--- src/rtl/spi_bus_sniffer.sv ---
// rtl/spi_bus_sniffer.sv - passive SPI bus monitor capturing MOSI/MISO frames into a FIFO
// Bus pins are oversampled in the clk_12 domain; the bus is never driven.
module spi_bus_sniffer #(
  parameter int FRAME_LEN   = 8,
  parameter int FIFO_DEPTH  = 16,
  parameter int SYNC_STAGES = 2
) (
  input  logic                 clk_12,
  input  logic                 rstn,
  input  logic                 sclk,
  input  logic                 MISO,
  input  logic                 MOSI,
  input  logic                 SS,
  input  logic [1:0]           mode,
  input  logic                 rd_en,
  input  logic                 clr_flags,
  output logic [FRAME_LEN-1:0] dout_mosi,
  output logic [FRAME_LEN-1:0] dout_miso,
  output logic                 dout_valid,
  output logic                 empty,
  output logic                 full,
  output logic                 overflow,
  output logic                 abort
);

  localparam int AW = $clog2(FIFO_DEPTH);
  localparam int CW = $clog2(FRAME_LEN);
  localparam logic [CW-1:0] LAST_BIT = CW'(FRAME_LEN - 1);

  typedef enum logic {IDLE, SHIFT} state_t;
  state_t state, state_nxt;

  logic [SYNC_STAGES-1:0][3:0] sync_q;
  logic [1:0]                  hist_q;
  logic                        ss_s, sclk_s, mosi_s, miso_s;
  logic                        ss_fall, ss_rise, sclk_rise, sclk_fall, sample_edge;

  logic [1:0]           mode_q;
  logic [FRAME_LEN-1:0] sh_mosi, sh_miso;
  logic [CW-1:0]        bit_cnt;
  logic                 push_q;
  logic                 start, stop, shift_en, frame_done, abort_set;

  logic [2*FRAME_LEN-1:0] mem [FIFO_DEPTH];
  logic [AW:0]            wr_ptr, rd_ptr;
  logic                   do_pop, do_push, overflow_set;

  // Packed as {SS, sclk, MOSI, MISO}; stage 0 is the pin-side flop.
  always_ff @(posedge clk_12 or negedge rstn) begin
    if (!rstn) begin
      sync_q <= '0;
      hist_q <= '0;
    end else begin
      sync_q <= {sync_q[SYNC_STAGES-2:0], {SS, sclk, MOSI, MISO}};
      hist_q <= {ss_s, sclk_s};
    end
  end

  assign {ss_s, sclk_s, mosi_s, miso_s} = sync_q[SYNC_STAGES-1];
  assign ss_fall   = hist_q[1] & ~ss_s;
  assign ss_rise   = ~hist_q[1] & ss_s;
  assign sclk_rise = sclk_s & ~hist_q[0];
  assign sclk_fall = ~sclk_s & hist_q[0];
  // Modes 1 and 2 sample on the falling edge, modes 0 and 3 on the rising edge.
  assign sample_edge = (mode_q[1] ^ mode_q[0]) ? sclk_fall : sclk_rise;

  always_ff @(posedge clk_12 or negedge rstn) begin
    if (!rstn) state <= IDLE;
    else       state <= state_nxt;
  end

  always_comb begin
    state_nxt = state;
    case (state)
      IDLE:    if (ss_fall) state_nxt = SHIFT;
      SHIFT:   if (ss_rise) state_nxt = IDLE;
      default: state_nxt = IDLE;
    endcase
  end

  always_comb begin
    start      = 1'b0;
    stop       = 1'b0;
    shift_en   = 1'b0;
    frame_done = 1'b0;
    abort_set  = 1'b0;
    case (state)
      IDLE: start = ss_fall;
      SHIFT: begin
        if (ss_rise) begin
          stop      = 1'b1;
          abort_set = (bit_cnt != '0);
        end else if (sample_edge) begin
          shift_en   = 1'b1;
          frame_done = (bit_cnt == LAST_BIT);
        end
      end
      default: ;
    endcase
  end

  // The shift registers still hold the finished word when push_q fires,
  // since the next sample edge is at least four clk_12 cycles away.
  always_ff @(posedge clk_12 or negedge rstn) begin
    if (!rstn) begin
      mode_q  <= '0;
      sh_mosi <= '0;
      sh_miso <= '0;
      bit_cnt <= '0;
      push_q  <= 1'b0;
    end else begin
      push_q <= frame_done;
      if (start) begin
        mode_q  <= mode;
        sh_mosi <= '0;
        sh_miso <= '0;
        bit_cnt <= '0;
      end else if (stop) begin
        bit_cnt <= '0;
      end else if (shift_en) begin
        sh_mosi <= {sh_mosi[FRAME_LEN-2:0], mosi_s};
        sh_miso <= {sh_miso[FRAME_LEN-2:0], miso_s};
        bit_cnt <= frame_done ? '0 : bit_cnt + 1'b1;
      end
    end
  end

  assign empty        = (wr_ptr == rd_ptr);
  assign full         = (wr_ptr == {~rd_ptr[AW], rd_ptr[AW-1:0]});
  assign do_pop       = rd_en & ~empty;
  assign do_push      = push_q & (~full | do_pop);
  assign overflow_set = push_q & full & ~do_pop;

  always_ff @(posedge clk_12) begin
    if (do_push) mem[wr_ptr[AW-1:0]] <= {sh_mosi, sh_miso};
  end

  always_ff @(posedge clk_12 or negedge rstn) begin
    if (!rstn) begin
      wr_ptr     <= '0;
      rd_ptr     <= '0;
      dout_mosi  <= '0;
      dout_miso  <= '0;
      dout_valid <= 1'b0;
      overflow   <= 1'b0;
      abort      <= 1'b0;
    end else begin
      dout_valid <= do_pop;
      if (do_push) wr_ptr <= wr_ptr + 1'b1;
      if (do_pop) begin
        rd_ptr                 <= rd_ptr + 1'b1;
        {dout_mosi, dout_miso} <= mem[rd_ptr[AW-1:0]];
      end
      overflow <= overflow_set | (overflow & ~clr_flags);
      abort    <= abort_set | (abort & ~clr_flags);
    end
  end

endmodule

--- config.mk ---
export PLATFORM = asap7
export DESIGN_NAME = spi_bus_sniffer
export DESIGN_NICKNAME = d
export VERILOG_FILES = /design/src/rtl/spi_bus_sniffer.sv
export SDC_FILE = /design/constraint.sdc
export NUM_CORES = 1
export LEC_CHECK = 0
export ABC_AREA = 1
export CAP_MARGIN = 15
export CORE_ASPECT_RATIO = 1.5
export CORE_MARGIN = 1.5
export CORE_UTILIZATION = 40
export CORNER = WC
export CTS_CLUSTER_DIAMETER = 40
export DETAILED_ROUTE_END_ITERATION = 8
export DONT_BUFFER_PORTS = 1
export PLACE_DENSITY = 0.62
export SLEW_MARGIN = 20
export SYNTH_ARGS = -nofsm -noshare
export SYNTH_HDL_FRONTEND = slang
export SYNTH_SLANG_ARGS = --single-unit
--- constraint.sdc ---
# times in ps, capacitances in fF
create_clock -name clk_12 -period 680 [get_ports clk_12]
set_clock_uncertainty 20 [all_clocks]
set_input_delay 34 -clock clk_12 [delete_from_list [all_inputs] [get_ports clk_12]]
set_output_delay 34 -clock clk_12 [all_outputs]
set_load 5 [all_outputs]
* Word-level counts from Yosys, hierarchy flattened
Memories as Yosys holds them, arrays and structs flattened. A register that Yosys moved wholly into a read port is not among the register bits.
Cells that the tools add are included.
Widths: inputs -> output; s select.
** Operators by class
- Add/sub/neg operators :: 3
- Equality and inequality tests :: 4
- Mux-type cells :: 27
- Bitwise logic cells :: 24
- Reductions and logical operators :: 5
** Operators by type and width (number)
- $mux 8 :: 6
- $mux 1 :: 16
- $mux 3 :: 4
- $add 5x1->5 const B :: 2
- $and 1x1->1 :: 10
- $eq 5x5->1 :: 2
- $not 1->1 :: 10
- $reduce_bool 3->1 :: 2
- $add 3x1->3 const B :: 1
- $eq 3x3->1 const B :: 1
- $or 1x1->1 :: 3
- $ne 2x2->1 const B :: 1
- $pmux 1 s2 :: 1
- $reduce_and 2->1 :: 1
- $reduce_bool 2->1 :: 1
- $logic_not 1->1 :: 1
- $xor 1x1->1 :: 1
** Storage, ports and cells
- Register bits :: 46
- RAM bits :: 256
- Logic and storage cells :: 78
- Memories :: 1
** Memories
- mem :: depth 16, width 16, read ports 1, clocked after Yosys merged registers in 1, write ports 1, RTL line 44 : logic [2*FRAME_LEN-1:0] mem [FIFO_DEPTH];

* Depth between registers and ports, before layout
Gate-level depths: netlist (run 1).
- Word-level depth :: 10
- Gate-level depth with buffers :: 11

* Worst setup path after synthesis (run 1)
Ideal clock, no wire load.
- Path kind :: register -> register
- Start point :: reg wr_ptr[0]
- End point :: mem mem[5][10] (netlist name)
- Setup time :: 29.9 ps
- Data arrival time :: 453.0 ps
- Path slack :: 177.2 ps
- Stages on the path, launching flop included :: 11
- Clock period less this slack :: 502.8 ps
- Cell sequence :: DFFASRHQNx1 -> XOR2x2 -> NOR2x2 -> NAND2x2 -> NOR2x2 -> AOI21x1 -> BUFx6f -> BUFx12f -> NAND2x2 -> BUFx12f -> OAI21x1
** On the way
- Elaborated cells on any way between the ends :: 9
- Classes of those cells :: eq/ne (2); mux (2); bitwise (5)
** RTL lines
- start: declaration :: RTL line 45 : logic [AW:0] wr_ptr, rd_ptr;
- start signal: assignment :: RTL line 149 : if (do_push) wr_ptr <= wr_ptr + 1'b1;
- $eq 5x5->1 :: RTL line 129 : assign full = (wr_ptr == {~rd_ptr[AW], rd_ptr[AW-1:0]});
- named net full :: RTL line 21 : output logic full,
- $not 1->1 :: RTL line 131 : assign do_push = push_q & (~full | do_pop);
- $or 1x1->1 :: RTL line 131
- $and 1x1->1 :: RTL line 131
- $mux 1 :: RTL line 135 : if (do_push) mem[wr_ptr[AW-1:0]] <= {sh_mosi, sh_miso};
- $mux 1 (implied by the code) :: RTL line 135
- end: declaration :: RTL line 44
The timed path passes the listed nets, and every way through them passes these cells.

* Worst setup path in the final report (run 1)
- Start point :: reg rd_ptr[0]
- End point :: reg dout_mosi[4] (read register of mem)
** On the way
- Longest elaborated chain between the ends :: 3
** RTL lines
- start: declaration :: RTL line 45
- start signal: assignment :: RTL line 151 : rd_ptr <= rd_ptr + 1'b1;
- $eq 5x5->1 :: RTL line 128 : assign empty = (wr_ptr == rd_ptr);
- $not 1->1 :: RTL line 130 : assign do_pop = rd_en & ~empty;
- $and 1x1->1 :: RTL line 130
- end: declaration :: RTL line 17 : output logic [FRAME_LEN-1:0] dout_mosi,
Several ways; a longest one is shown, not always the timed one.
A chain may end at the register's enable or synchronous reset.

==> impl_metrics.yaml, run 1 <==
worst_hold_path:
  hold_class: "in2async"
logic_synthesis:
  ys_warn_count: 1
  yosysUniqueCellTypes: 30
  synth_comb_area_leader: "compound AO/OA/AOI/OAI gates"
  avgSynthCellArea_um2: 0.132
  netlist_top_cells_area: "DFFHQNx1 (31%), OAI21x1 (27%), DFFASRHQNx1 (9.9%), INVx1 (6.0%), AO21x1 (5.0%)"
  synth_seq_area_share_pct: 41.2
  synth_xor_area_share_pct: 0.747
  netlist_instances: 1806
  synthAdderAreaFrac_pct: 0
  synth.top_cell.area_share_pct: 31.3
  synth-compound-area-share_pct: 40.4
  ys_ff_latch: 318
  yosys.area_share.simple_pct: 6.18
  yosys.area.top_type: "DFFHQNx1"
  synthesis.area_um2: 238
setup_path:
  critPathKind: "reg2reg"
  start_kind: "flip-flop"
  worst_setup_path_end_kind: "flip-flop"
  cp_max_fo: 68
  worstPathArrival_ps: 663
  critPathRequiredTime_ps: 747
power:
  clkPwrFrac_pct: 22.4
  p_int_mw: 0.761
  seqPwrFrac_pct: 37.5
  peakVddDrop_mv: 2.32
  power_mw: 1.28
  p_sw_share_pct: 40.3
  p_leak_nw: 2900
  comb_power_share_pct: 40.1
  power.density_nw_per_um2: 5100
  p_switching_mw: 0.515
die:
  die_h_um: 32.9
  initial_core_util_pct: 40.4
  die_x_um: 22.9
  rows: 110
  coreArea_um2: 590
  dieArea_um2: 754
  io_pins: 31
route:
  wl_per_cell_um: 2.51
  remaining_drc_errors: 0
  viasPerCell: 7.53
  wl_um: 5250
  ant_nets: 0
  vias: 15700
  drt_pass1_iterations: 6
  drt_iter0_markers: 184
sta:
  setup_viol: 0
  hold_viol_final: 0
  tns_ps: 0
  relSlewSlack_pct: 28.0
  finalCritPeriodShare_pct: 87.6
  rsz0062_at_grt: "false"
  drv_slew: 0
  period_minus_slack_ps: 596
  clock.fmax_mhz: 1680
  tightest_slew_ps: 230
  fin_ws_ps: 84.0
layout:
  fillers: 2863
  fin_nets: 1870
  area_delta_synth_final_pct: 5.11
  drive_gt1_share_pct: 13.0
  antenna_cells: 0
  fin_util_pct: 42.4
place:
  hpwl_um: 3430
  gp_congestion: 0.552
  post-place-ws_ps: 101
  port_buffers: 0
clock_tree:
  clock_latency_ps: 124
  tritoncts: "done"
  clockRootBuffer: "BUFx8"
  clk_path_buf_depth: 3
  cts_num_sinks: 318
  htree_num_levels: 1
  clk_pin_slew_worst_paths_ps: 25
  numCtsBuffers: 17
global_routing:
  globalRouteOverflowTotal: 0
  grt_max_degree: 69
  grt_use_total_pct: 8.32
  grt_pass1_vias: 14300
  grt_first_pass_wirelength_um: 8060
run_status:
  status: "complete, no violations"
job:
  maxCapViolCount: 0
==> final timing paths <==
kind / from / end / slack, ps / cells past startpoint
worst max-delay path: rd_ptr[0] / dout_mosi[4] / 84 / 7
worst min-delay path: rstn / dout_mosi[5] / 13 / 6
worst max register to register: rd_ptr[0] / dout_mosi[4] / 84 / 7
worst min register to register: sync_q[2] / sclk_s / 48 / 1
max in group asynchronous: rstn / sh_miso[4] / 538 / 6
min in group clk_12: rd_en / overflow / 14 / 6
==> stage by stage <==
| stage | hold slack (ps) | instances | instance area, µm² |
|---|---|---|---|
| global route | 8.64 | 2090 | 250 |
| floorplan | -14.2 | 1867 | 241 |
| detailed placement | -10.7 | 2009 | 240 |
| finish | 13.0 | 2090 | 250 |
| global placement | -10.5 | 2009 | 240 |
| CTS | 8.26 | 2090 | 250 |
==> cell usage in the layout, fill, tap and decap left out <==
cell	n
BUFx3	4
NOR3x1	1
XNOR2x2	2
AND2x2	35
XOR2x2	8
AOI211x1	3
OR2x2	3
DFFASRHQNx1	62
BUFx16f	14
BUFx5	5
OAI21x1	543
INVx2	2
NOR2x2	3
AO21x1	137
OR3x1	7
INVx3	7
BUFx8	7
OA21x2	28
BUFx6f	6
NAND2x2	9
DFFHQNx1	256
AND3x1	24
NAND3x1	9
INVx1	326
INVx4	1
OAI22x1	1
AOI21x1	93
NAND2x1	35
INVx5	1
XOR2x1	1
AOI22x1	33
NOR2x1	26
TIEHIx1	62
AOI221x1	8
BUFx2	108
==> logic make-up (layout without fill, tap and decap cells) <==
group,count (synthesis),count (layout)
flops,318,318
buf+inv,478,481
simple gates,152,152
other cells,1,62
xor+xnor,11,11
compound gates,846,846
==> flip-flops by register name, summed over array words and instances, names as in the netlist, 3 cells and up <==
| signal | count |
|---|---|
| sh_miso | 8 |
| sh_mosi | 8 |
| bit_cnt | 3 |
| mem | 256 |
| wr_ptr | 5 |
| rd_ptr | 5 |
| dout_mosi | 8 |
| dout_miso | 8 |
| sync_q | 4 |
==> layer usage <==
metal,wire (µm),GRT usage [%],part of all wire [%]
M2,1860,17.5,35
M3,3000,20.1,57
M4,316,0.863,6.0
M5,77,1.12,1.5
M6,0,0,0
M7,0,0,0
==> synth_stat cells <==
master / count
AND2x2: 35
AND3x1: 24
AO21x1: 137
AOI211x1: 3
AOI21x1: 93
AOI221x1: 8
AOI22x1: 33
BUFx12f: 8
BUFx2: 127
BUFx3: 3
BUFx4f: 8
BUFx6f: 3
DFFASRHQNx1: 62
DFFHQNx1: 256
INVx1: 329
NAND2x1: 35
NAND2x2: 9
NAND3x1: 9
NOR2x1: 26
NOR2x2: 3
NOR3x1: 1
OA21x2: 28
OAI21x1: 543
OAI22x1: 1
OR2x2: 3
OR3x1: 7
TIEHIx1: 1
XNOR2x2: 2
XOR2x1: 1
XOR2x2: 8
==> what timing repair did <==
item,CTS,global route
hold endpoints to repair,103,0
setup buffers,0,0
hold buffers,52,0
==> cell type report <==
cell class                      count  area, µm²  share of cell area (%)
Sequential cell                   318       98.2                    39.2
Tie cell                           62       2.71                    1.08
Timing Repair Buffer              123       9.87                    3.94
Multi-Input combinational cell   1009        113                    45.0
Clock buffer                       21       5.53                    2.21
Tap cell                          220       6.42                    2.56
Clock inverter                      8      0.612                   0.245
Inverter                          329       14.5                    5.78
==> power by group through the flow <==
stage	sequential, mW	clock [mW]	combinational (mW)
finish	0.479	0.286	0.513
global route	0.481	0.302	0.536
CTS	0.480	0.289	0.514
detailed placement	0.494	0	0.506
global placement	0.493	0	0.506
floorplan	0.488	0	0.437
==> worst max-delay path, cell delays in order (launching register included) <==
cell,delay (ps)
DFFASRHQNx1,105
BUFx6f,61
NOR2x1,45
BUFx6f,107
AOI221x1,66
AOI21x1,35
AOI21x1,25
AOI21x1,24
No activity file was read; power rests on OpenSTA's default activity.
==> inputs of run 2 (changes only) <==
--- a/config.mk
+++ b/config.mk
@@ -5,7 +5,6 @@
 export SDC_FILE = /design/constraint.sdc
 export NUM_CORES = 1
 export LEC_CHECK = 0
-export ABC_AREA = 1
 export CAP_MARGIN = 15
 export CORE_ASPECT_RATIO = 1.5
 export CORE_MARGIN = 1.5
==> impl_metrics.yaml, run 2 <==
setup_path:
  cp_max_fo: 58
  path_cells: "BUFx5 > BUFx6f > BUFx24 > BUFx24 > NAND2x1 > OA211x2 > OA33x2 > AO21x1 > OA21x2"
  critPathRequiredTime_ps: 753
  worst_setup_path_end_kind: "flip-flop"
  start_kind: "flip-flop"
  critPathKind: "reg2reg"
  cpMostUsedCell: "BUFx24"
  worstPathArrival_ps: 702
  max_stage_delay_ps: 99
  cp_slowest_cell: "DFFASRHQNx1"
clock_tree:
  postCtsSetupRepairBufs: 0
  clockRootBuffer: "BUFx8"
  clock_latency_ps: 130
  cts_num_sinks: 318
  htree_num_levels: 1
  clk_path_buf_depth: 3
  numCtsBuffers: 18
  clk_pin_slew_worst_paths_ps: 24
  tritoncts: "done"
global_routing:
  grt_pass1_vias: 12500
  grtUsagem4_pct: 0.889
  grtUsagem3_pct: 17.3
  grt_first_pass_wirelength_um: 6980
  grt_use_total_pct: 7.77
  grt_max_degree: 106
  m2_usage_pct: 17.7
  busiest_layer: "M2"
  globalRouteOverflowTotal: 0
logic_synthesis:
  synthesis.area_um2: 220
  synthAdderAreaFrac_pct: 0.0598
  synth_xor_area_share_pct: 1.03
  avgSynthCellArea_um2: 0.134
  synth_seq_area_share_pct: 44.7
  synth_comb_area_leader: "compound AO/OA/AOI/OAI gates"
  yosys.area_share.simple_pct: 17.9
  synth_common_cells: "NAND2x1 (267), DFFHQNx1 (256), INVx1 (183), OA211x2 (160), OA21x2 (145)"
  netlist_instances: 1641
  yosysUniqueCellTypes: 33
  netlist_top_cells_area: "DFFHQNx1 (34%), DFFASRHQNx1 (11%), NAND2x1 (11%), OA211x2 (8.5%), AOI21x1 (6.9%)"
  yosys.area.top_type: "DFFHQNx1"
  synth_ff_type: "DFFHQNx1"
  ys_warn_count: 1
  yosysMostFrequentCell: "NAND2x1"
  ys_ff_latch: 318
  async_flop_share_pct: 19.5
  synth-compound-area-share_pct: 26.0
  synth.top_cell.area_share_pct: 34.0
route:
  wl_um: 4610
  drt_pass1_iterations: 4
  viasPerCell: 7.43
  wl_per_cell_um: 2.42
  drt_iter0_markers: 357
  vias: 14100
  ant_nets: 0
  remaining_drc_errors: 0
layout:
  largest_register_ffs: 256
  fillers: 2642
  antenna_cells: 0
  fin_nets: 1690
  area_delta_synth_final_pct: 6.95
  layout.cell_area.non_filler_um2: 235
  mostFrequentLayoutCell: "NAND2x1"
  instances_no_fill: 1902
  final_cell_mix: "NAND2x1 (267), DFFHQNx1 (256), INVx1 (182)"
  drive_gt1_share_pct: 38.5
die:
  initial_core_util_pct: 40.6
  dieArea_um2: 701
  io_pins: 31
  rows: 105
  die_x_um: 22.1
  die_h_um: 31.7
  coreArea_um2: 540
sta:
  hold_viol_final: 0
  period_minus_slack_ps: 629
  rsz0062_at_grt: "false"
  finalCritPeriodShare_pct: 92.5
  whs_ps: 15.3
  tns_ps: 0
  setup_viol: 0
  clock.fmax_mhz: 1590
  tightest_slew_ps: 250
  drv_slew: 0
  relSlewSlack_pct: 21.8
place:
  hpwl_um: 2930
  placedCellCount: 1787
  gp_congestion: 0.551
  placed_area_um2: 219
  port_buffers: 0
run_status:
  status: "complete, no violations"
power:
  p_leak_nw: 2990
  power.density_nw_per_um2: 5640
  power_mw: 1.32
  peakVddDrop_mv: 2.24
worst_hold_path:
  hold_class: "in2reg"
job:
  maxCapViolCount: 0
run 2: changes by cell type after synthesis, moves of 21 or more:
| cell | delta |
|---|---|
| OA21x2 | +117 |
| OA33x2 | +32 |
| OAI21x1 | -539 |
| AO21x1 | -104 |
| NAND2x1 | +232 |
| AOI22x1 | -33 |
| AND2x2 | +96 |
| INVx1 | -146 |
| NOR2x1 | -21 |
| BUFx3 | +34 |
| OA211x2 | +160 |
| AOI21x1 | +37 |
run 2: layout make-up:
class                      count  area (µm²)  area share [%]
clock inverter                 4       0.598           0.255
sequential                   318        98.2            41.8
tie                           62        2.71            1.16
multi-input combinational    967        98.8            42.1
inverter                     183        8.02            3.42
tap                          210        6.12            2.61
timing repair buffer         130        13.8            5.88
clock buffer                  28        6.52            2.78
run 2: routing by layer:
layer | up-vias | wire, µm
M5 | 0 | 102
M3 | 598 | 2430
M6 | 0 | 0
M4 | 64 | 276
M2 | 8049 | 1800
M7 | - | 0
M1 | 5413 | -
run 2: path summary, 6_finish.rpt:
| check | from | to | slack [ps] | cells after the start |
|---|---|---|---|---|
| min in group asynchronous | rstn | dout_mosi[4] | 22 | 6 |
| min reg2reg | sync_q[1] | mosi_s | 47 | 1 |
| max | rd_ptr[0] | dout_miso[1] | 51 | 9 |
| max in group asynchronous | rstn | rd_ptr[4] | 538 | 6 |
| min | sclk | sync_q[2] | 15 | 6 |
| max reg2reg | rd_ptr[0] | dout_miso[1] | 51 | 9 |
run 2: critical path: cells and delay by family, from the launching register on:
family	cells	cell delay (ps)
AOI/OAI and AO/OA	4	150
DFF	1	99
and+or+nand+nor	1	30
buffers and inverters	4	258
run 2: timing repair:
action | 4_1_cts | 5_1_grt
setup endpoints to repair | 0 | 0
endpoints found under the hold margin | 179 | 18
hold buffers | 51 | 4
run 2: kinds of logic (layout without fill, tap and decap cells):
family	after synthesis	after routing
xor+xnor	14	14
other cells	1	62
compound gates	507	507
buf+inv	355	345
flops	318	318
simple gates	445	445
fa+ha+maj	1	1
run 2: power by group:
group | switching (mW) | internal (mW)
Clock | 0.151 | 0.156
Sequential | 0.0262 | 0.464
Combinational | 0.272 | 0.252
Total | 0.449 | 0.871
run 2: per-stage QoR:
stage	setup WS [ps]	utilization [%]
finish	50.8	43.4
global route	39.2	43.4
CTS	74.9	42.5
detailed placement	83.1	40.5
global placement	82.5	40.1
floorplan	164	-
==> inputs of run 3 (changes only) <==
--- a/config.mk
+++ b/config.mk
@@ -5,6 +5,7 @@
 export SDC_FILE = /design/constraint.sdc
 export NUM_CORES = 1
 export LEC_CHECK = 0
+export BUFFER_PORTS_ARGS = -buffer_cell BUFx2_ASAP7_75t_R
 export CAP_MARGIN = 15
 export CORE_ASPECT_RATIO = 1.5
 export CORE_MARGIN = 1.5
@@ -12,7 +13,6 @@
 export CORNER = WC
 export CTS_CLUSTER_DIAMETER = 40
 export DETAILED_ROUTE_END_ITERATION = 8
-export DONT_BUFFER_PORTS = 1
 export PLACE_DENSITY = 0.62
 export SLEW_MARGIN = 20
 export SYNTH_ARGS = -nofsm -noshare
==> impl_metrics.yaml, run 3 (same netlist as run 2, synthesis figures left out) <==
run_status:
  status: "complete, no violations"
die:
  initial_core_util_pct: 40.6
  die_x_um: 22.1
  coreArea_um2: 540
  die_h_um: 31.7
  rows: 105
  dieArea_um2: 701
  io_pins: 31
layout:
  fin_nets: 1716
  area_delta_synth_final_pct: 8.27
  largest_register_ffs: 256
  mostFrequentLayoutCell: "NAND2x1"
  final_cell_mix: "NAND2x1 (267), DFFHQNx1 (256), INVx1 (182)"
  antenna_cells: 0
  instances_no_fill: 1928
  drive_gt1_share_pct: 39.4
setup_path:
  regToRegSetupSlack_ps: 7
  crit_path_end: "dout_miso[2]"
  worstPathArrival_ps: 748
  critPathRequiredTime_ps: 755
  critPathLaunch: "rd_ptr[0]"
  start_kind: "flip-flop"
  critPathKind: "reg2reg"
  timing.rr.end: "dout_miso[2]"
  r2r_cells: 11
  r2r-start: "rd_ptr[0]"
  worst_setup_path_end_kind: "flip-flop"
  cp_max_fo: 47
clock_tree:
  ctsResizeCount: 0
  htree_num_levels: 1
  clock_latency_ps: 128
  clk_path_buf_depth: 3
  clk_pin_slew_worst_paths_ps: 25
  numCtsBuffers: 18
  tritoncts: "done"
  clockRootBuffer: "BUFx8"
  cts_num_sinks: 318
sta:
  hold_viol_final: 0
  rsz0062_at_grt: "false"
  tightest_slew_ps: 238
  drv_slew: 0
  tns_ps: 0
  fin_ws_ps: 7.15
  relSlewSlack_pct: 25.5
  finalCritPeriodShare_pct: 98.9
  setup_viol: 0
  period_minus_slack_ps: 673
  clock.fmax_mhz: 1490
place:
  hpwl_um: 2970
  port_buffers: 30
  gp_congestion: 0.546
  post-place-ws_ps: 54.6
  placedCellCount: 1816
power:
  power.density_nw_per_um2: 5680
  clkPwrFrac_pct: 23.6
  peakVddDrop_mv: 2.51
  p_switching_mw: 0.448
  p_leak_nw: 3060
  seqPwrFrac_pct: 36.3
  p_int_mw: 0.899
  p_sw_share_pct: 33.2
  comb_power_share_pct: 40.1
route:
  vias: 14200
  remaining_drc_errors: 0
  ant_nets: 0
  drt_pass1_iterations: 4
  viasPerCell: 7.35
  wl_um: 4590
  wl_per_cell_um: 2.38
  drt_iter0_markers: 377
global_routing:
  grt_use_total_pct: 7.76
  grt_first_pass_wirelength_um: 6960
  globalRouteOverflowTotal: 0
  grt_max_degree: 96
  grt_pass1_vias: 12500
job:
  maxCapViolCount: 0
worst_hold_path:
  hold_class: "in2reg"
  min_path_cells: 6
==> run 3: critical path: stages, from the launching register on <==
cell and delay [ps]:
DFFASRHQNx1 104, BUFx6f 42, BUFx24 45, BUFx24 57
BUFx5 61, BUFx16f 43, BUFx16f 47, NAND2x1 30
OA211x2 42, OA33x2 37, AO21x1 28, OA21x2 32
==> run 3: area by class of cell <==
class | instances | area (µm²)
fill | 2649 | 303
multi-input combinational | 967 | 98.8
sequential | 318 | 98.2
timing repair buffer | 156 | 16.5
inverter | 183 | 8.02
clock buffer | 28 | 7.00
tap | 210 | 6.12
tie | 62 | 2.71
clock inverter | 4 | 0.321
==> run 3: per-layer routing <==
| layer | track usage, % | up-vias | routed length, µm |
|---|---|---|---|
| M3 | 17.4 | 550 | 2450 |
| M2 | 17.8 | 8084 | 1810 |
| M1 | - | 5466 | - |
| M5 | 1.14 | 0 | 73 |
| M6 | 0 | 0 | 0 |
| M4 | 0.939 | 62 | 262 |
| M7 | 0 | - | 0 |
==> run 3: power groups by stage <==
stage / combinational [mW] / sequential, mW / clock (mW)
3_3_place_gp: 0.433 / 0.542 / 0
4_1_cts: 0.464 / 0.515 / 0.322
5_1_grt: 0.563 / 0.492 / 0.335
3_5_place_dp: 0.460 / 0.528 / 0
6_report: 0.541 / 0.490 / 0.318
2_1_floorplan: 0.446 / 0.488 / 0
==> run 3: metrics by stage <==
| step | instance area, µm² | total power [mW] | util (%) | hold slack [ps] |
|---|---|---|---|---|
| after detailed placement | 221 | 0.988 | 40.8 | 20.9 |
| after global routing | 238 | 1.39 | 44.0 | 11.8 |
| final | 238 | 1.35 | 44.0 | 18.4 |
| after CTS | 231 | 1.30 | 42.7 | 12.3 |
| after floorplan | 222 | 0.934 | - | -14.2 |
| after global placement | 219 | 0.975 | 40.5 | 20.8 |
==> run 3: timing repair <==
action	4_1_cts	5_1_grt
setup buffers	0	0
hold endpoints to repair	36	2
hold buffers	40	2
==> run 3: how the worst min path moves through the flow <==
stage                     start        end  slack [ps]
after floorplan            rstn      abort         -14
after global placement     MOSI  sync_q[1]          21
after detailed placement     SS  sync_q[3]          21
after CTS                  rstn  hist_q[0]          12
after global routing       sclk  sync_q[2]          12
final                      sclk  sync_q[2]          18
